### src/rtl/alu_pkg.sv
// Shared operand type and opcode decode for the shift/rotate ALU pipeline.
package alu_pkg;

  localparam int ALU_WIDTH = 16;

  localparam logic [2:0] OPC_SLL  = 3'b011;
  localparam logic [2:0] OPC_SAR  = 3'b100;
  localparam logic [2:0] OPC_ROTL = 3'b101;
  localparam logic [2:0] OPC_ROTR = 3'b110;

  typedef struct packed {
    logic [ALU_WIDTH-1:0] a;
    logic [ALU_WIDTH-1:0] b;
    logic [2:0]           opcode;
  } shift_op_t;

  function automatic logic is_shift_op(input logic [2:0] opc);
    return (opc == OPC_SLL) || (opc == OPC_SAR) ||
           (opc == OPC_ROTL) || (opc == OPC_ROTR);
  endfunction

endpackage

### src/rtl/alu_skid_buf.sv
// Two-entry skid buffer: registered in_ready/out_valid, strict FIFO order,
// synchronous flush. Payload type is a parameter so other ALU stages can reuse it.
module alu_skid_buf #(
  parameter type T = logic [7:0]
) (
  input  logic clk,
  input  logic rst_n,
  input  logic flush,
  input  logic in_valid,
  output logic in_ready,
  input  T     in_data,
  output logic out_valid,
  input  logic out_ready,
  output T     out_data
);

  typedef enum logic [1:0] {
    ST_EMPTY = 2'd0,
    ST_ONE   = 2'd1,
    ST_TWO   = 2'd2
  } state_t;

  state_t state_q, state_d;
  T       main_q, main_d;
  T       skid_q, skid_d;
  logic   in_ready_q, in_ready_d;
  logic   out_valid_q, out_valid_d;
  logic   push, pop;

  assign push = in_valid & in_ready_q;
  assign pop  = out_valid_q & out_ready;

  always_comb begin
    state_d = state_q;
    main_d  = main_q;
    skid_d  = skid_q;
    unique case (state_q)
      ST_EMPTY: begin
        if (push) begin
          state_d = ST_ONE;
          main_d  = in_data;
        end
      end
      ST_ONE: begin
        if (push && pop) begin
          main_d = in_data;
        end else if (push) begin
          state_d = ST_TWO;
          skid_d  = in_data;
        end else if (pop) begin
          state_d = ST_EMPTY;
        end
      end
      ST_TWO: begin
        // in_ready is low here, so only a drain can happen
        if (pop) begin
          state_d = ST_ONE;
          main_d  = skid_q;
        end
      end
      default: state_d = ST_EMPTY;
    endcase

    if (flush) begin
      state_d = ST_EMPTY;
    end

    in_ready_d  = (state_d != ST_TWO);
    out_valid_d = (state_d != ST_EMPTY);
  end

  always_ff @(posedge clk or negedge rst_n) begin
    if (!rst_n) begin
      state_q     <= ST_EMPTY;
      main_q      <= '0;
      skid_q      <= '0;
      in_ready_q  <= 1'b1;
      out_valid_q <= 1'b0;
    end else begin
      state_q     <= state_d;
      main_q      <= main_d;
      skid_q      <= skid_d;
      in_ready_q  <= in_ready_d;
      out_valid_q <= out_valid_d;
    end
  end

  assign in_ready  = in_ready_q;
  assign out_valid = out_valid_q;
  assign out_data  = main_q;

  a_hold_when_stalled: assert property (
    @(posedge clk) disable iff (!rst_n)
      (out_valid_q && !out_ready && !flush) |=> (out_valid_q && $stable(main_q))
  );

  a_full_not_ready: assert property (
    @(posedge clk) disable iff (!rst_n)
      (state_q == ST_TWO) |-> !in_ready_q
  );

endmodule

### src/rtl/alu_shift_issue.sv
// Operand issue stage ahead of the shift/rotate ALU: normalises shift amounts,
// drops and counts illegal opcodes, and buffers legal ops in a skid buffer.
module alu_shift_issue
  import alu_pkg::*;
#(
  // Must match alu_pkg::ALU_WIDTH, which sizes the buffered shift_op_t.
  parameter int WIDTH = ALU_WIDTH,
  parameter int ERR_W = 8
) (
  input  logic             clk,
  input  logic             rst_n,
  input  logic             flush,
  input  logic             in_valid,
  output logic             in_ready,
  input  logic [WIDTH-1:0] in_a,
  input  logic [WIDTH-1:0] in_b,
  input  logic [2:0]       in_opcode,
  output logic             out_valid,
  input  logic             out_ready,
  output logic [WIDTH-1:0] out_a,
  output logic [WIDTH-1:0] out_b,
  output logic [2:0]       out_opcode,
  output logic             out_en,
  output logic             err_pulse,
  output logic [ERR_W-1:0] err_count
);

  localparam int               SHAMT_W = $clog2(WIDTH);
  localparam logic [WIDTH-1:0] SLL_SAT = WIDTH'(WIDTH);
  localparam logic [WIDTH-1:0] SAR_SAT = WIDTH'(WIDTH - 1);
  localparam logic [ERR_W-1:0] ERR_MAX = '1;

  logic             b_oversize;
  logic [WIDTH-1:0] norm_b;
  logic             legal;
  logic             accept;
  logic             drop;
  logic             buf_in_ready;
  shift_op_t        in_op;
  shift_op_t        out_op;

  logic             err_pulse_q, err_pulse_d;
  logic [ERR_W-1:0] err_count_q, err_count_d;

  // Any bit above the shift-amount field means the amount is >= WIDTH.
  assign b_oversize = |in_b[WIDTH-1:SHAMT_W];

  always_comb begin
    norm_b = '0;
    case (in_opcode)
      OPC_SLL:            norm_b = b_oversize ? SLL_SAT : in_b;
      OPC_SAR:            norm_b = b_oversize ? SAR_SAT : in_b;
      OPC_ROTL, OPC_ROTR: norm_b = {{(WIDTH - SHAMT_W){1'b0}}, in_b[SHAMT_W-1:0]};
      default:            norm_b = '0;
    endcase
  end

  assign legal  = is_shift_op(in_opcode);
  assign accept = in_valid & buf_in_ready & ~flush;
  assign drop   = accept & ~legal;

  always_comb begin
    in_op        = '0;
    in_op.a      = in_a;
    in_op.b      = norm_b;
    in_op.opcode = in_opcode;
  end

  // Illegal ops share the ready rule but never enter the buffer.
  alu_skid_buf #(
    .T (shift_op_t)
  ) u_skid (
    .clk       (clk),
    .rst_n     (rst_n),
    .flush     (flush),
    .in_valid  (in_valid & legal),
    .in_ready  (buf_in_ready),
    .in_data   (in_op),
    .out_valid (out_valid),
    .out_ready (out_ready),
    .out_data  (out_op)
  );

  always_comb begin
    err_pulse_d = drop;
    err_count_d = err_count_q;
    if (drop && (err_count_q != ERR_MAX)) begin
      err_count_d = err_count_q + ERR_W'(1);
    end
  end

  always_ff @(posedge clk or negedge rst_n) begin
    if (!rst_n) begin
      err_pulse_q <= 1'b0;
      err_count_q <= '0;
    end else begin
      err_pulse_q <= err_pulse_d;
      err_count_q <= err_count_d;
    end
  end

  assign in_ready   = buf_in_ready;
  assign out_a      = out_op.a;
  assign out_b      = out_op.b;
  assign out_opcode = out_op.opcode;
  assign out_en     = out_valid;
  assign err_pulse  = err_pulse_q;
  assign err_count  = err_count_q;

endmodule
### config.mk
export PLATFORM = ihp-sg13g2
export DESIGN_NAME = alu_shift_issue
export DESIGN_NICKNAME = d
export VERILOG_FILES = /design/src/rtl/alu_pkg.sv /design/src/rtl/alu_skid_buf.sv /design/src/rtl/alu_shift_issue.sv
export SDC_FILE = /design/constraint.sdc
export NUM_CORES = 1
export LEC_CHECK = 0
export ABC_AREA = 1
export BUFFER_PORTS_ARGS = -buffer_cell sg13g2_buf_2
export CAP_MARGIN = 5
export CORE_MARGIN = 18
export CORE_UTILIZATION = 51
export CTS_BUF_LIST = sg13g2_buf_8 sg13g2_buf_16
export DETAILED_ROUTE_END_ITERATION = 8
export GPL_TIMING_DRIVEN = 1
export PLACE_DENSITY_LB_ADDON = 0.2
export SLEW_MARGIN = 20
export SYNTH_ARGS = -nofsm -noshare
export SYNTH_HDL_FRONTEND = slang
export SYNTH_SLANG_ARGS = --single-unit
export TNS_END_PERCENT = 50
### constraint.sdc
create_clock -name clk -period 1.4 [get_ports clk]
set_input_delay 0.07 -clock clk [delete_from_list [all_inputs] [get_ports clk]]
set_output_delay 0.07 -clock clk [all_outputs]
set_load 0.02 [all_outputs]
### ihp-sg13g2_excerpts/config.mk
# From ihp-sg13g2/config.mk (excerpt)
# A value set with ?= is a default, which the design's own settings replace.
export DONT_USE_CELLS += \
sg13g2_lgcp_1 \
sg13g2_sighold \
sg13g2_slgcp_1 \
sg13g2_dfrbp_2
export CORE_MARGIN ?= 17.5
export PLACE_DENSITY ?= 0.65
export MIN_ROUTING_LAYER    ?= Metal2
export MAX_ROUTING_LAYER    ?= Metal5
### ihp-sg13g2_excerpts/tech.lef
# From ihp-sg13g2/lef/sg13g2_tech.lef (excerpt)
LAYER Metal2
  TYPE ROUTING ;
  DIRECTION VERTICAL ;
  PITCH 0.48 ;
  WIDTH 0.20 ;
END Metal2
LAYER Metal3
  TYPE ROUTING ;
  DIRECTION HORIZONTAL ;
  PITCH 0.42 ;
  WIDTH 0.20 ;
END Metal3
LAYER Metal4
  TYPE ROUTING ;
  DIRECTION VERTICAL ;
  PITCH 0.48 ;
  WIDTH 0.20 ;
END Metal4
LAYER Metal5
  TYPE ROUTING ;
  DIRECTION HORIZONTAL ;
  PITCH 0.42 ;
  WIDTH 0.20 ;
END Metal5
# From ihp-sg13g2/lef/sg13g2_stdcell.lef (excerpt)
SITE CoreSite
  CLASS CORE ;
  SIZE 0.48 BY 3.78 ;
END CoreSite
### ihp-sg13g2_excerpts/setRC.tcl
# From ihp-sg13g2/setRC.tcl (excerpt)
# Resistance in kohm and capacitance in pF, per um of wire. Final timing uses extracted values instead.
set_layer_rc -layer Metal2 -resistance 2.53519E-03 -capacitance 1.69121E-04
set_layer_rc -layer Metal3 -resistance 1.54329E-03 -capacitance 1.82832E-04
set_layer_rc -layer Metal4 -resistance 6.31424E-04 -capacitance 1.66454E-04
set_layer_rc -layer Metal5 -resistance 6.84051E-04 -capacitance 8.57431E-05
set_wire_rc -signal -resistance 2.07259E-03 -capacitance 1.73072E-04
set_wire_rc -clock -resistance 2.48603E-03 -capacitance 1.44812E-04
### ihp-sg13g2_excerpts/cells.lib
/* Excerpt of the cell library that the flow read, with its values unchanged. It holds, for a
   selection of cell families, the type with the most instances after synthesis of the first run.
   Some cells of the worst setup path after synthesis of the first run are included. Delay tables
   are given for some arcs of that path, cut to the rows and columns near its slews and loads. Where
   several tables fit an arc's edges, the slowest sets its delay; tables that set no delay on this
   path are left out. Everything else is left out. */
/* ihp-sg13g2/lib/sg13g2_stdcell_typ_1p20V_25C.lib */
library (sg13g2_stdcell_typ_1p20V_25C) {
  delay_model : table_lookup;
  capacitive_load_unit (1,pf);
  leakage_power_unit : "1pW";
  time_unit : "1ns";
  voltage_unit : "1V";
  input_threshold_pct_fall : 50;
  input_threshold_pct_rise : 50;
  nom_temperature : 25;
  nom_voltage : 1.2;
  output_threshold_pct_fall : 50;
  output_threshold_pct_rise : 50;
  slew_lower_threshold_pct_fall : 20;
  slew_lower_threshold_pct_rise : 20;
  slew_upper_threshold_pct_fall : 80;
  slew_upper_threshold_pct_rise : 80;
  operating_conditions (sg13g2_stdcell_typ_1p20V_25C) {
    process : 1;
    temperature : 25;
    voltage : 1.2;
  }
  lu_table_template (TIMING_DELAY_7x7ds1) {
    variable_1 : input_net_transition;
    variable_2 : total_output_net_capacitance;
  }
  cell (sg13g2_buf_2) {
    area : 9.072;
    pin (X) {
      direction : "output";
      function : "A";
      max_capacitance : 0.6;
      timing () {
        related_pin : "A";
        timing_sense : positive_unate;
        timing_type : combinational;
        cell_rise (TIMING_DELAY_7x7ds1) {
          index_1 ("0.0186, 0.0966");
          index_2 ("0.001, 0.0468");
          values ( \
            "0.0560683, 0.126202", \
            "0.0935084, 0.164723" \
          );
        }
      }
    }
    pin (A) {
      direction : "input";
      capacitance : 0.00261926;
    }
  }
  cell (sg13g2_dfrbpq_1) {
    area : 48.9888;
    cell_leakage_power : 510.516;
    pin (Q) {
      direction : "output";
      function : "IQ";
      max_capacitance : 0.3;
      timing () {
        related_pin : "CLK";
        timing_sense : non_unate;
        timing_type : rising_edge;
        cell_rise (TIMING_DELAY_7x7ds1) {
          index_1 ("0.0186, 0.0966");
          index_2 ("0.0234, 0.039, 0.0648");
          values ( \
            "0.221556, 0.264872, 0.336742", \
            "0.259702, 0.303134, 0.374646" \
          );
        }
      }
    }
    pin (CLK) {
      direction : "input";
      capacitance : 0.00276968;
    }
    pin (D) {
      direction : "input";
      capacitance : 0.00141962;
    }
    pin (RESET_B) {
      direction : "input";
      capacitance : 0.00508666;
    }
    ff (IQ,IQN) {
      clear : "RESET_B'";
      clocked_on : "CLK";
      next_state : "D";
    }
  }
  cell (sg13g2_nand2_1) {
    area : 7.2576;
    cell_leakage_power : 81.2456;
    pin (Y) {
      direction : "output";
      function : "!(A*B)";
      max_capacitance : 0.3;
      timing () {
        related_pin : "A";
        timing_sense : negative_unate;
        timing_type : combinational;
        cell_rise (TIMING_DELAY_7x7ds1) {
          index_1 ("0.0186, 0.0966");
          index_2 ("0.001, 0.0234");
          values ( \
            "0.022718, 0.0868603", \
            "0.0437056, 0.129513" \
          );
        }
      }
    }
    pin (A) {
      direction : "input";
      capacitance : 0.00288593;
    }
    pin (B) {
      direction : "input";
      capacitance : 0.00297812;
    }
  }
  cell (sg13g2_nand2_2) {
    area : 10.8864;
    pin (Y) {
      direction : "output";
      function : "!(A*B)";
      max_capacitance : 0.6;
      timing () {
        related_pin : "A";
        timing_sense : negative_unate;
        timing_type : combinational;
        cell_fall (TIMING_DELAY_7x7ds1) {
          index_1 ("0.0186, 0.0966");
          index_2 ("0.001, 0.0468, 0.078");
          values ( \
            "0.027759, 0.128487, 0.194985", \
            "0.0486642, 0.169885, 0.237191" \
          );
        }
      }
    }
    pin (A) {
      direction : "input";
      capacitance : 0.00559162;
    }
    pin (B) {
      direction : "input";
      capacitance : 0.00571313;
    }
  }
  cell (sg13g2_nand3_1) {
    area : 9.072;
    pin (Y) {
      direction : "output";
      function : "!(A*B*C)";
      max_capacitance : 0.3;
      timing () {
        related_pin : "A";
        timing_sense : negative_unate;
        timing_type : combinational;
        cell_fall (TIMING_DELAY_7x7ds1) {
          index_1 ("0.0186, 0.0966, 0.174");
          index_2 ("0.001, 0.0234");
          values ( \
            "0.0439296, 0.180243", \
            "0.0694206, 0.217081", \
            "0.0856332, 0.252329" \
          );
        }
      }
    }
    pin (A) {
      direction : "input";
      capacitance : 0.00287977;
    }
    pin (B) {
      direction : "input";
      capacitance : 0.00300949;
    }
    pin (C) {
      direction : "input";
      capacitance : 0.00297917;
    }
  }
  cell (sg13g2_nor2_2) {
    area : 10.8864;
    pin (Y) {
      direction : "output";
      function : "!(A+B)";
      max_capacitance : 0.3;
      timing () {
        related_pin : "B";
        timing_sense : negative_unate;
        timing_type : combinational;
        cell_rise (TIMING_DELAY_7x7ds1) {
          index_1 ("0.0186, 0.0966, 0.174");
          index_2 ("0.001, 0.0234");
          values ( \
            "0.0310609, 0.0993172", \
            "0.0515849, 0.133242", \
            "0.062146, 0.161613" \
          );
        }
      }
    }
    pin (A) {
      direction : "input";
      capacitance : 0.00580332;
    }
    pin (B) {
      direction : "input";
      capacitance : 0.00560432;
    }
  }
  cell (sg13g2_o21ai_1) {
    area : 9.072;
    cell_leakage_power : 126.64;
    pin (Y) {
      direction : "output";
      function : "!((A1+A2)*B1)";
      max_capacitance : 0.3;
    }
    pin (A1) {
      direction : "input";
      capacitance : 0.00337155;
    }
    pin (A2) {
      direction : "input";
      capacitance : 0.0033406;
    }
    pin (B1) {
      direction : "input";
      capacitance : 0.00320963;
    }
  }
  cell (sg13g2_xnor2_1) {
    area : 14.5152;
    pin (Y) {
      direction : "output";
      function : "!(A^B)";
      max_capacitance : 0.3;
      timing () {
        related_pin : "B";
        timing_sense : positive_unate;
        timing_type : combinational;
        when : "A";
        cell_rise (TIMING_DELAY_7x7ds1) {
          index_1 ("0.0186, 0.0966, 0.174");
          index_2 ("0.001, 0.0234, 0.039");
          values ( \
            "0.0680719, 0.134896, 0.177704", \
            "0.100331, 0.168662, 0.211868", \
            "0.121679, 0.190904, 0.234317" \
          );
        }
      }
    }
    pin (A) {
      direction : "input";
      capacitance : 0.00562179;
    }
    pin (B) {
      direction : "input";
      capacitance : 0.00508831;
    }
  }
}
Cells and area after synthesis of the first run, for the excerpt's cell types
{ "synth_cell_usage": {"columns": ["lib_cell", "n", "area_um2"], "rows": [
  ["nand2_1", 102, 740.3],
  ["o21ai_1", 66, 598.8],
  ["dfrbpq_1", 62, 3037.3],
  ["xnor2_1", 6, 87.1],
  ["nand3_1", 4, 36.3],
  ["nand2_2", 3, 32.7],
  ["nor2_2", 3, 32.7],
  ["buf_2", 2, 18.1],
  ["other types (14)", 99, 760.2],
  ["all cells", 347, 5343.4]
]} }

Cell delays on the worst setup path before layout of the first run
OpenSTA, ideal clock, no wires.
{ "synth_launch": {"path_type": "register to register", "launch_clk_at_ns": 0.0000} }
{ "synth_path_arcs": {"columns": ["lib_cell", "arc", "edges", "in_slew_ns", "output_load_pF", "arc_delay_ns", "out_arrival_ns"], "rows": [
  ["dfrbpq_1", "CLK to Q", "rise to rise", 0.0000, 0.0372, 0.2506, 0.2506],
  ["nand3_1", "A to Y", "rise to fall", 0.1582, 0.0105, 0.1516, 0.4022],
  ["nor2_2", "B to Y", "fall to rise", 0.1287, 0.0108, 0.0949, 0.4971],
  ["nand2_2", "A to Y", "rise to fall", 0.0798, 0.0105, 0.0684, 0.5655],
  ["nor2_2", "B to Y", "fall to rise", 0.0572, 0.0091, 0.0683, 0.6338],
  ["nand3_1", "A to Y", "rise to fall", 0.0615, 0.0028, 0.0697, 0.7035],
  ["nand2_1", "A to Y", "fall to rise", 0.0594, 0.0056, 0.0492, 0.7527],
  ["buf_2", "A to X", "rise to rise", 0.0407, 0.0341, 0.1176, 0.8704],
  ["xnor2_1", "B to Y", "rise to rise", 0.0798, 0.0014, 0.0946, 0.9650]
]} }
{ "synth_capture": {"t_arrival_ns": 0.9650, "required_time_ns": 1.2723, "slack_ns": 0.3073} }

==> results of run 1 <==
==> layer usage <==
layer / vias up / routed length, µm
Metal3: 43 / 4320
Metal4: 0 / 279
Metal1: 1407 / -
Metal2: 1129 / 5810
Metal5: - / 0
==> per-stage QoR <==
step | hold slack (ns) | std cells | utilization | area [µm²] | power (mW)
after global routing | 0.000366 | 483 | 0.727 | 7270 | 6.72
after detailed placement | 0.228 | 443 | 0.617 | 6170 | 4.10
after CTS | 0.00284 | 482 | 0.726 | 7260 | 6.49
final | 0.0101 | 483 | 0.727 | 7270 | 6.45
after global placement | 0.228 | 443 | 0.617 | 6170 | 4.06
after floorplan | 0.134 | 347 | - | 5340 | 3.73
==> worst paths after layout <==
| path | from | depth (start not counted) | to |
|---|---|---|---|
| min reg2reg | u_skid.out_data[26] | 2 | u_skid.out_data[26] |
| min in group asynchronous | rst_n | 2 | err_count[2] |
| max in group asynchronous | rst_n | 4 | u_skid.out_data[19] |
| max reg2reg | err_count[0] | 9 | err_count[2] |
| min | in_valid | 3 | err_pulse |
| max | in_opcode[2] | 10 | u_skid.out_data[2] |
==> sequential cells by signal, indices dropped and copies added (netlist names) <==
signal	count
u_skid.out_valid	1
err_count	8
u_skid.out_data	25
u_skid.in_ready	1
u_skid.skid_q	24
err_pulse	1
u_skid.state_q	2
==> cell usage after synthesis (3+ instances only) <==
cell        n
nand2_1   102
o21ai_1    66
dfrbpq_1   62
inv_1      32
buf_1      20
nor2_1     18
a21oi_1     7
nand2b_1    6
xnor2_1     6
buf_4       5
nand3_1     4
nand2_2     3
nor2_2      3
nor2b_1     3
==> worst max-delay path, cell delays in order <==
cell and delay [ns]:
dlygate4sd3_1 0.36, buf_2 0.08, inv_2 0.06, xnor2_1 0.16
nor3_2 0.09, a21oi_2 0.14, buf_1 0.14, buf_1 0.17
nand2_1 0.11, o21ai_1 0.07
==> repair_timing <==
| action | CTS | global route |
|---|---|---|
| hold buffers | 20 | 0 |
| endpoints found under the setup margin | 0 | 1 |
| setup buffers | 0 | 1 |
| hold endpoints to repair | 26 | 0 |
==> cell families after synthesis <==
| kind of cell | synth area share |
|---|---|
| compound gates | 0.127 |
| xor+xnor | 0.0190 |
| flops | 0.568 |
| buf+inv | 0.0781 |
| simple gates | 0.208 |
==> layout make-up <==
cell class	instances	area, µm²	share of cell area
flip-flops and latches	62	3040	0.418
repair buffers	144	1400	0.193
clock inverters	2	10.9	0.00150
multi-input cells	225	1890	0.260
clock buffers	17	749	0.103
inverters	33	181	0.0250
==> where the power goes <==
| part | total, mW | internal [mW] | switching, mW |
|---|---|---|---|
| combinational | 0.866 | 0.376 | 0.490 |
| clock | 2.33 | 1.71 | 0.624 |
| sequential | 3.25 | 3.07 | 0.185 |
==> metrics.md, run 1 <==
| Metric | Value |
|---|---|
| Final setup fails | `0` |
| Die Area | `19,100 µm²` |
| Fin. Hold Viols | `0` |
| Routed vias | `2,579` |
| Worst EP required | `1.55 ns` |
| Max VDD drop | `19,500 µV` |
| Slew @ Worst Pin | `0.247 ns` |
| Metal4 usage | `0` |
| CTS max path bufs | `2` |
| Number of global-route vias before repair | `2,714` |
| Post-cts resize count | `0` |
| Antenna-violating nets left | `0` |
| Largest net degree at the start of global routing | `17` |
| PortBufs | `86` |
| Tot GR Track Use | `0.0792` |
| Syn_area_per_cell | `15.4 µm²` |
| Initial Utilization | `0.534` |
| # fillers | `456` |
| Fraction of layout cells with a size suffix above 1 | `0.244` |
| Num CTS Buffers | `17` |
| Ys Warns | `1` |
| Reg2reg setup slack | `0.14 ns` |
| FP Rows | `26` |
| Critical Path End Type | `flip-flop` |
| Leading cell type in the layout, fill and taps excluded | `nand2_1` |
| Top post-synthesis cells by area | `dfrbpq_1 (57%), nand2_1 (14%), o21ai_1 (11%)` |
| Final max-slew violation count | `0` |
| Clock root cell | `buf_8` |
| Residual DRC count | `0` |
| Setup TNS | `0 ns` |
| Startpoint types | `input port` |
| Arrival time worst endpoint | `1.45 ns` |
| H-tree lvl count | `4` |
| Final wirelength | `10,400 µm` |
| PnR worst setup slack | `0.103 ns` |
| First-pass GRT wire length | `16,900 µm` |
| CTS clk-pin slew, worst paths | `0.03 ns` |
| Final worst-path cycle share | `0.926` |
| Pwr dens | `888 nW/µm²` |
| Die Ht | `138 µm` |
| Core Area | `10,000 µm²` |
| Well Taps | `0` |
| Worst hold path type | `input port to flip-flop` |
| Starting DRT DRC Count | `171` |
| Layout area overhead | `36.0%` |
| Area leader, netlist | `dfrbpq_1` |
| Grt ovf | `0` |
| Failing checks | `max-fanout violations` |
| Yosys reg bits | `62` |
| Tmin final | `1.30 ns` |
| Synth Flop Type | `dfrbpq_1` |
| Max frequency | `771 MHz` |
| Synthesized cell area | `5340 µm²` |
| HPWL after detailed placement | `7890 µm` |
| Metal3 usage | `0.119` |
| Cell count after synthesis | `347` |
| Max-fanout violation count | `1` |
| Final-stage net count | `523` |
| Worst Skew | `0.00553 ns` |
| CP max FO | `8` |
| Max_slew headroom | `0.902` |
| Die W | `138 µm` |
| Synthesized Nets | `387` |
| CTS tree | `done` |
| Busiest grt layer | `Metal2` |
| Synth top area share | `0.568` |
| Via-to-Cell Ratio | `5.34` |
| RSZ-0062 raised after global routing | `no` |
| Ant. Diodes | `0` |
| Metal2 usage | `0.209` |
| Sequential area share after synthesis | `0.568` |
| Worst-skew pair later-pin latency | `0.29 ns` |
| Unique masters post-synth | `22` |
| Ports | `87` |
| Crit path kind | `input port to flip-flop` |
| Outcome | `finished, violations left` |
| Max_cap viols | `0` |
| P_leak | `230 nW` |
| Antenna violations before repair | `0` |
| Most frequent cells in the layout | `nand2_1 (102), buf_2 (91), o21ai_1 (66), dfrbpq_1 (62), inv_1 (34)` |
| DRT Pass-1 Iters | `4` |
| Clk sink count | `62` |
| WL per Instance | `21.6 µm` |
| RD Place Congestion | `0.508` |
| Pre-CTS WS | `0.183 ns` |
Power figures use the tool's default switching activity.
==> inputs of run 2 (changes only) <==
--- a/config.mk
+++ b/config.mk
@@ -8,8 +8,10 @@
 export ABC_AREA = 1
 export BUFFER_PORTS_ARGS = -buffer_cell sg13g2_buf_2
 export CAP_MARGIN = 5
+export CELL_PAD_IN_SITES_DETAIL_PLACEMENT = 1
+export CELL_PAD_IN_SITES_GLOBAL_PLACEMENT = 2
 export CORE_MARGIN = 18
-export CORE_UTILIZATION = 51
+export CORE_UTILIZATION = 36
 export CTS_BUF_LIST = sg13g2_buf_8 sg13g2_buf_16
 export DETAILED_ROUTE_END_ITERATION = 8
 export GPL_TIMING_DRIVEN = 1
@@ -17,5 +19,6 @@
 export SLEW_MARGIN = 20
 export SYNTH_ARGS = -nofsm -noshare
 export SYNTH_HDL_FRONTEND = slang
+export SYNTH_HIERARCHICAL = 1
 export SYNTH_SLANG_ARGS = --single-unit
 export TNS_END_PERCENT = 50
==> run 2 against run 1 <==
Effect of this change: the run still ends with max-fanout violations unresolved; critical path depth down 3; synthesized cell count up 54%; synthesized area up 48%; first-iteration DRC count down 3.5%; critical path type is now flip-flop to flip-flop; critical endpoint is now u_skid/out_data[17]; highest routed layer unchanged.
==> metrics.md, run 2 <==
| Metric | Value |
|---|---|
| Final worst-path cycle share | `0.861 (-0.0651)` |
| Arrival time worst endpoint | `1.38 ns (-0.07 ns)` |
| Combinational Power Share | `0.156 (+0.022)` |
| Clk sink count | `83 (+34%)` |
| Most frequent cell after synthesis | `nand2_1` |
| Post-cts resize count | `0 (unchanged)` |
| Most frequent cells in the layout | `nand2_1 (155), buf_2 (96), dfrbpq_1 (83), nand3_1 (82), nand2_2 (64)` |
| Max_slew headroom | `0.898 (-0.00378)` |
| Yosys reg bits | `83 (+34%)` |
| CP max FO | `8 (unchanged)` |
| CP max stage delay | `0.25 ns (-0.11 ns)` |
| DRT Pass-1 Iters | `4 (unchanged)` |
| Worst-skew pair later-pin latency | `0.30 ns (about the same)` |
| Reg2reg path depth | `7 (-2)` |
| Post-synth top cells | `nand2_1 (155), dfrbpq_1 (83), nand3_1 (82)` |
| Slowest CP cell | `dfrbpq_1` |
| Antenna violations before repair | `0 (unchanged)` |
| Crit path max-delay family | `buffers and inverters` |
| HPWL after detailed placement | `13,800 µm (+75%)` |
| PortBufs | `86 (unchanged)` |
| Startpoint types | `flip-flop` |
| Max_cap viols | `0 (unchanged)` |
| Sequential area share after synthesis | `0.513 (-0.0550)` |
| Synth Flop Type | `dfrbpq_1` |
| Final setup fails | `0 (unchanged)` |
| Die Ht | `184 µm (+33%)` |
| Routed vias | `3,839 (+49%)` |
| Footprint of the multi-input gates | `3180 µm² (+69%)` |
| Syn_area_per_cell | `14.8 µm² (-3.7%)` |
| Starting DRT DRC Count | `165 (-3.5%)` |
| Residual DRC count | `0 (unchanged)` |
| CP Cell Sequence | `buf_1, buf_2, buf_1, nand3_1, nand2_1, nand3_1, nand2_2` |
| WL Metal2 | `9990 µm (+72%)` |
| Switching portion of total power | `0.221 (+0.0193)` |
| Cell count after synthesis | `534 (+54%)` |
| Detail Route Metal3 WL | `7330 µm (+70%)` |
| Max VDD drop | `24,500 µV (+26%)` |
| R2r startpoint | `u_skid/state_q[1]` |
| Initial Utilization | `0.363 (-0.171)` |
| CP Buf/Inv Count | `3 (-2)` |
| P_leak | `718 nW (+210%)` |
| Fin. Hold Viols | `0 (unchanged)` |
| H-tree lvl count | `4 (unchanged)` |
| Core Area | `21,800 µm² (+120%)` |
| Synth top area share | `0.513 (-0.0550)` |
| Num CTS Buffers | `17 (unchanged)` |
| Die W | `184 µm (+33%)` |
| Largest net degree at the start of global routing | `17 (unchanged)` |
| Critical Path End Type | `flip-flop` |
| Well Taps | `0 (unchanged)` |
| Final wirelength | `17,500 µm (+68%)` |
| DP Cell Count | `679 (+53%)` |
| Post-CTS Hold Fix Bufs | `20 (unchanged)` |
| P_int | `6.44 mW (+25%)` |
| # fillers | `1,560 (+240%)` |
| Via-to-Cell Ratio | `5.27 (-1.4%)` |
| Max-fanout violation count | `1 (unchanged)` |
| Flop pwr share | `0.536 (+0.032)` |
| RSZ-0062 raised after global routing | `no` |
| Die Area | `34,000 µm² (+77%)` |
| Crit path kind | `flip-flop to flip-flop` |
| Pwr dens | `807 nW/µm² (-9.1%)` |
| Final core utilization | `0.470 (-0.257)` |
| FP Rows | `39 (+50%)` |
| Worst Skew | `0.00546 ns (-0.0000653 ns)` |
| RD Place Congestion | `0.483 (-5.0%)` |
| CTS max path bufs | `2 (unchanged)` |
| CTS tree | `done` |
| Crit path depth | `7 (-3)` |
| Crit path from | `u_skid/state_q[1]` |
| WL per Instance | `24.0 µm (+12%)` |
| Final-stage net count | `758 (+45%)` |
| Grt ovf | `0 (unchanged)` |
| Sw Pwr | `1.82 mW (+40%)` |
| Unique masters post-synth | `26 (+18%)` |
| Antenna-violating nets left | `0 (unchanged)` |
| Worst EP required | `1.57 ns (+0.02 ns)` |
| Ports | `87 (unchanged)` |
| Setup TNS | `0 ns (unchanged)` |
| Clock root cell | `buf_8` |
| PnR worst setup slack | `0.194 ns (+0.0912 ns)` |
| Clock share of power | `0.308 (-0.053)` |
| Ys Warns | `4 (+3)` |
| Pre-CTS WS | `0.0386 ns (-0.144 ns)` |
| Fraction of layout cells with a size suffix above 1 | `0.261 (+0.0163)` |
| Storage cell area | `4070 µm² (+34%)` |
| Tmin final | `1.21 ns (-0.0912 ns)` |
| Final max-slew violation count | `0 (unchanged)` |
| Leading cell type in the layout, fill and taps excluded | `nand2_1` |
| Metal4 wire length | `215 µm (-23%)` |
| Worst hold path type | `input port to asynchronous set/reset pin` |
| Setup repair bufs after CTS | `0 (unchanged)` |
| Failing checks | `max-fanout violations` |
| Max frequency | `829 MHz (+7.6%)` |
| First-pass GRT wire length | `28,300 µm (+67%)` |
| Number of global-route vias before repair | `4,289 (+58%)` |
| Area leader, netlist | `dfrbpq_1` |
| Ant. Diodes | `0 (unchanged)` |
| CTS clk-pin slew, worst paths | `0.03 ns (about the same)` |
| Tot GR Track Use | `0.0727 (-0.00657)` |
| Synthesized cell area | `7920 µm² (+48%)` |
| Non-Filler Instances | `729 (+51%)` |
| Outcome | `finished, violations left` |
| Top post-synthesis cells by area | `dfrbpq_1 (51%), nand2_1 (14%), nand3_1 (9.4%)` |
| Slew @ Worst Pin | `0.256 ns (+0.00948 ns)` |
| Layout area overhead | `29.2%` |
==> run 2: changes by cell type after synthesis, sizes merged, moves of 2 or more <==
| cell | delta |
|---|---|
| a21oi | -4 |
| buf | +5 |
| dfrbpq | +21 |
| inv | +19 |
| nand2 | +114 |
| nand2b | -5 |
| nand3 | +78 |
| nand4 | +2 |
| nor2 | -11 |
| nor2b | -2 |
| nor3 | +2 |
| o21ai | -29 |
| xnor2 | -5 |
==> run 2: logic make-up after synthesis <==
| group | after synthesis | synth area share |
|---|---|---|
| AND/OR/NAND/NOR | 322 | 0.348 |
| buffers and inverters | 84 | 0.0836 |
| flip-flops | 83 | 0.513 |
| AO/OA/AOI/OAI | 41 | 0.0483 |
| XOR/XNOR | 3 | 0.00550 |
| other | 1 | 0.000916 |
==> run 2: area by class of cell <==
cell class / count / share of cell area
multi-input cells: 366 / 0.311
clock inverters: 13 / 0.00691
flip-flops and latches: 83 / 0.397
tie cells: 22 / 0.0156
inverters: 52 / 0.0285
clock buffers: 17 / 0.0732
repair buffers: 176 / 0.167
==> run 2: per-layer routing <==
| layer | vias to the layer above | part of all wire | global-route usage |
|---|---|---|---|
| Metal5 | - | 0 | 0 |
| Metal4 | 0 | 0.012 | 0.00212 |
| Metal3 | 24 | 0.42 | 0.108 |
| Metal2 | 1709 | 0.57 | 0.190 |
| Metal1 | 2106 | - | - |
==> run 2: power groups by stage <==
stage | Sequential (mW) | Combinational [mW] | Clock [mW]
after CTS | 4.44 | 1.32 | 2.60
after detailed placement | 4.47 | 1.28 | 0
final | 4.43 | 1.29 | 2.54
after floorplan | 4.56 | 0.611 | 0
after global routing | 4.50 | 1.45 | 2.70
after global placement | 4.45 | 1.24 | 0
==> run 2: final timing paths <==
kind	endpoint	slack, ns
min in group clk	u_skid/out_data[2]	0.07
max in group asynchronous	u_skid/out_data[17]	0.92
hold / removal	u_skid/skid_q[26]	0.05
setup / recovery	u_skid/out_data[17]	0.19
hold reg to reg	u_skid/out_data[3]	0.28
setup reg to reg	u_skid/out_data[17]	0.19
==> run 2: per-stage QoR <==
step	power [mW]	cell area, µm²	hold WS (ns)
floorplan	5.17	8070	0.167
global placement	5.68	9090	0.252
detailed placement	5.75	9090	0.255
CTS	8.36	10200	0.0392
global route	8.64	10200	0.0307
finish	8.26	10200	0.0485
==> inputs of run 3 (changes only) <==
--- a/config.mk
+++ b/config.mk
@@ -5,13 +5,12 @@
 export SDC_FILE = /design/constraint.sdc
 export NUM_CORES = 1
 export LEC_CHECK = 0
-export ABC_AREA = 1
 export BUFFER_PORTS_ARGS = -buffer_cell sg13g2_buf_2
 export CAP_MARGIN = 5
 export CELL_PAD_IN_SITES_DETAIL_PLACEMENT = 1
 export CELL_PAD_IN_SITES_GLOBAL_PLACEMENT = 2
 export CORE_MARGIN = 18
-export CORE_UTILIZATION = 36
+export CORE_UTILIZATION = 40
 export CTS_BUF_LIST = sg13g2_buf_8 sg13g2_buf_16
 export DETAILED_ROUTE_END_ITERATION = 8
 export GPL_TIMING_DRIVEN = 1
==> run 3 against run 2 <==
Effect of this change: the flow still finishes with violations (max-fanout violations); largest cell class unchanged; via count is 33% lower; sequential power is 6.5% higher; sequential share of layout area is 4.7 points higher.
==> metrics.md, run 3 <==
| Metric | Value |
|---|---|
| Fin. Hold Viols | `0 (unchanged)` |
| Final wirelength | `12,600 µm (-28%)` |
| Footprint of the multi-input gates | `2680 µm² (-16%)` |
| Grt ovf | `0 (unchanged)` |
| Layout area overhead | `27.3%` |
| Post-synth top cells | `mux2_1 (101), dfrbpq_1 (83), buf_16 (6), nand2_1 (6), nand3_1 (6)` |
| Worst EP required | `1.57 ns (about the same)` |
| Max-fanout violation count | `1 (unchanged)` |
| Worst hold path type | `input port to flip-flop` |
| CP Cell Sequence | `nand2b_2, nor2_1, or3_1, buf_2, mux2_1` |
| DP Cell Count | `410 (-40%)` |
| FP Rows | `35 (-10%)` |
| Max_cap viols | `0 (unchanged)` |
| Metal4 wire length | `72 µm (-67%)` |
| Sequential area share after synthesis | `0.566 (+0.0525)` |
| Routed vias | `2,575 (-33%)` |
| Area leader, netlist | `dfrbpq_1` |
| CP Buf/Inv Count | `1 (-2)` |
| CP max stage delay | `0.25 ns (about the same)` |
| Via-to-Cell Ratio | `5.63 (+7.0%)` |
| # fillers | `1,083 (-31%)` |
| Slowest CP cell | `dfrbpq_1` |
| Overall power | `8.68 mW (+5.1%)` |
| Arrival time worst endpoint | `1.39 ns (about the same)` |
| Pwr dens | `948 nW/µm² (+18%)` |
| Crit path max-delay family | `simple AND/OR/NAND/NOR gates` |
| Cell count after synthesis | `276 (-48%)` |
| Critical Path End Type | `flip-flop` |
| Setup TNS | `0 ns (unchanged)` |
| WL Metal2 | `7270 µm (-27%)` |
| Final worst-path cycle share | `0.871 (+0.0101)` |
| Crit path kind | `flip-flop to flip-flop` |
| Outcome | `finished, violations left` |
| Final max-slew violation count | `0 (unchanged)` |
| Antenna-violating nets left | `0 (unchanged)` |
| Synthesized cell area | `7190 µm² (-9.3%)` |
| Slew @ Worst Pin | `0.347 ns (+0.0908 ns)` |
| Max VDD drop | `10,000 µV (-59%)` |
| Starting DRT DRC Count | `118 (-28%)` |
| H-tree lvl count | `4 (unchanged)` |
| CTS clk-pin slew, worst paths | `0.03 ns (about the same)` |
| Leading cell type in the layout, fill and taps excluded | `mux2_1` |
| Antenna violations before repair | `0 (unchanged)` |
| Non-Filler Instances | `457 (-37%)` |
| Startpoint types | `flip-flop` |
| Top post-synthesis cells by area | `dfrbpq_1 (57%), mux2_1 (26%), buf_16 (3.8%)` |
| WHS | `0.0178 ns (-0.0307 ns)` |
| Syn_area_per_cell | `26.0 µm² (+76%)` |
| Worst Skew | `0.00906 ns (+0.00360 ns)` |
| Pre-CTS WS | `-0.0276 ns (-0.0662 ns)` |
| Storage cell area | `4070 µm² (unchanged)` |
| Residual DRC count | `0 (unchanged)` |
| First-pass GRT wire length | `20,300 µm (-28%)` |
| Ports | `87 (unchanged)` |
| CP max FO | `8 (unchanged)` |
| Well Taps | `0 (unchanged)` |
| Number of global-route vias before repair | `3,039 (-29%)` |
| WL per Instance | `27.6 µm (+15%)` |
| RD Place Congestion | `0.491 (+1.8%)` |
| RSZ-0062 raised after global routing | `no` |
| Final setup fails | `0 (unchanged)` |
| Most frequent cells in the layout | `mux2_1 (101), buf_2 (94), dfrbpq_1 (83), buf_1 (30), tielo (22)` |
| Die Area | `28,900 µm² (-15%)` |
| Yosys reg bits | `83 (unchanged)` |
| Clock root cell | `buf_8` |
| CTS tree | `done` |
| Die Ht | `170 µm (-7.8%)` |
| PortBufs | `86 (unchanged)` |
| CTS max path bufs | `2 (unchanged)` |
| Unique masters post-synth | `34 (+31%)` |
| Num CTS Buffers | `17 (unchanged)` |
| HPWL after detailed placement | `9660 µm (-30%)` |
| Ys Warns | `4 (unchanged)` |
| P_leak | `568 nW (-21%)` |
| Max frequency | `820 MHz (-1.2%)` |
| Synth top area share | `0.566 (+0.0525)` |
| DRT Pass-1 Iters | `4 (unchanged)` |
| Synth Flop Type | `dfrbpq_1` |
| Final-stage net count | `486 (-36%)` |
| Clk sink count | `83 (unchanged)` |
| Core Area | `17,700 µm² (-19%)` |
| Tot GR Track Use | `0.0622 (-0.0105)` |
| Max_slew headroom | `0.862 (-0.0362)` |
| Initial Utilization | `0.407 (+0.0436)` |
| Tmin final | `1.22 ns (+0.0142 ns)` |
| Detail Route Metal3 WL | `5280 µm (-28%)` |
| Worst-skew pair later-pin latency | `0.29 ns (about the same)` |
| Largest net degree at the start of global routing | `17 (unchanged)` |
| Failing checks | `max-fanout violations` |
| Most frequent cell after synthesis | `mux2_1` |
| PnR worst setup slack | `0.180 ns (-0.0142 ns)` |
| Fraction of layout cells with a size suffix above 1 | `0.282 (+0.0216)` |
| Die W | `170 µm (-7.8%)` |
| Ant. Diodes | `0 (unchanged)` |
==> run 3: area by class of cell <==
| class | instances | area share |
|---|---|---|
| Multi-Input combinational cell | 173 | 0.293 |
| Sequential cell | 83 | 0.444 |
| Clock buffer | 17 | 0.0819 |
| Tie cell | 22 | 0.0175 |
| Timing Repair Buffer | 144 | 0.152 |
| Inverter | 5 | 0.00298 |
| Clock inverter | 13 | 0.00774 |
==> run 3: per-layer routing <==
layer,track usage,part of all wire,up-vias
Metal3,0.0950,0.42,5
Metal1,-,-,1395
Metal5,0,0,-
Metal4,0,0.0057,0
Metal2,0.161,0.58,1175
==> run 3: kinds of logic after synthesis <==
group           count (synthesis)  synth area share
compound gates                 11            0.0151
xor+xnor                        5            0.0101
buf+inv                        19            0.0596
flops                          83             0.566
mux                           106             0.269
other cells                     1           0.00101
simple gates                   51            0.0793
==> run 3: power breakdown <==
group	switching (mW)	total (mW)	internal [mW]
Combinational	0.627	1.43	0.805
Clock	0.783	2.52	1.74
Sequential	0.326	4.72	4.40
==> run 3: per-stage QoR <==
step	cell area, µm²	utilization
2_1_floorplan	7340	-
3_3_place_gp	8050	0.456
3_5_place_dp	8050	0.456
4_1_cts	9150	0.518
5_1_grt	9150	0.518
6_report	9150	0.518
==> run 3: worst paths after layout <==
path / startpoint / endpoint / slack (ns) / cells after the start
worst min-delay path: in_opcode[1] / u_skid/skid_q[1] / 0.02 / 2
worst max-delay path: u_skid/state_q[1] / u_skid/out_data[11] / 0.18 / 5
min in group asynchronous: rst_n / err_count[3] / 0.14 / 2
worst max register to register: u_skid/state_q[1] / u_skid/out_data[11] / 0.18 / 5
worst min register to register: err_count[3] / err_count[3] / 0.29 / 1
max in group asynchronous: rst_n / u_skid/out_data[13] / 0.94 / 3
==> run 3: timing repair <==
item,in CTS,in global routing
setup buffers,0,0
endpoints found under the hold margin,20,0
gates resized for setup,0,0
hold buffers,17,0
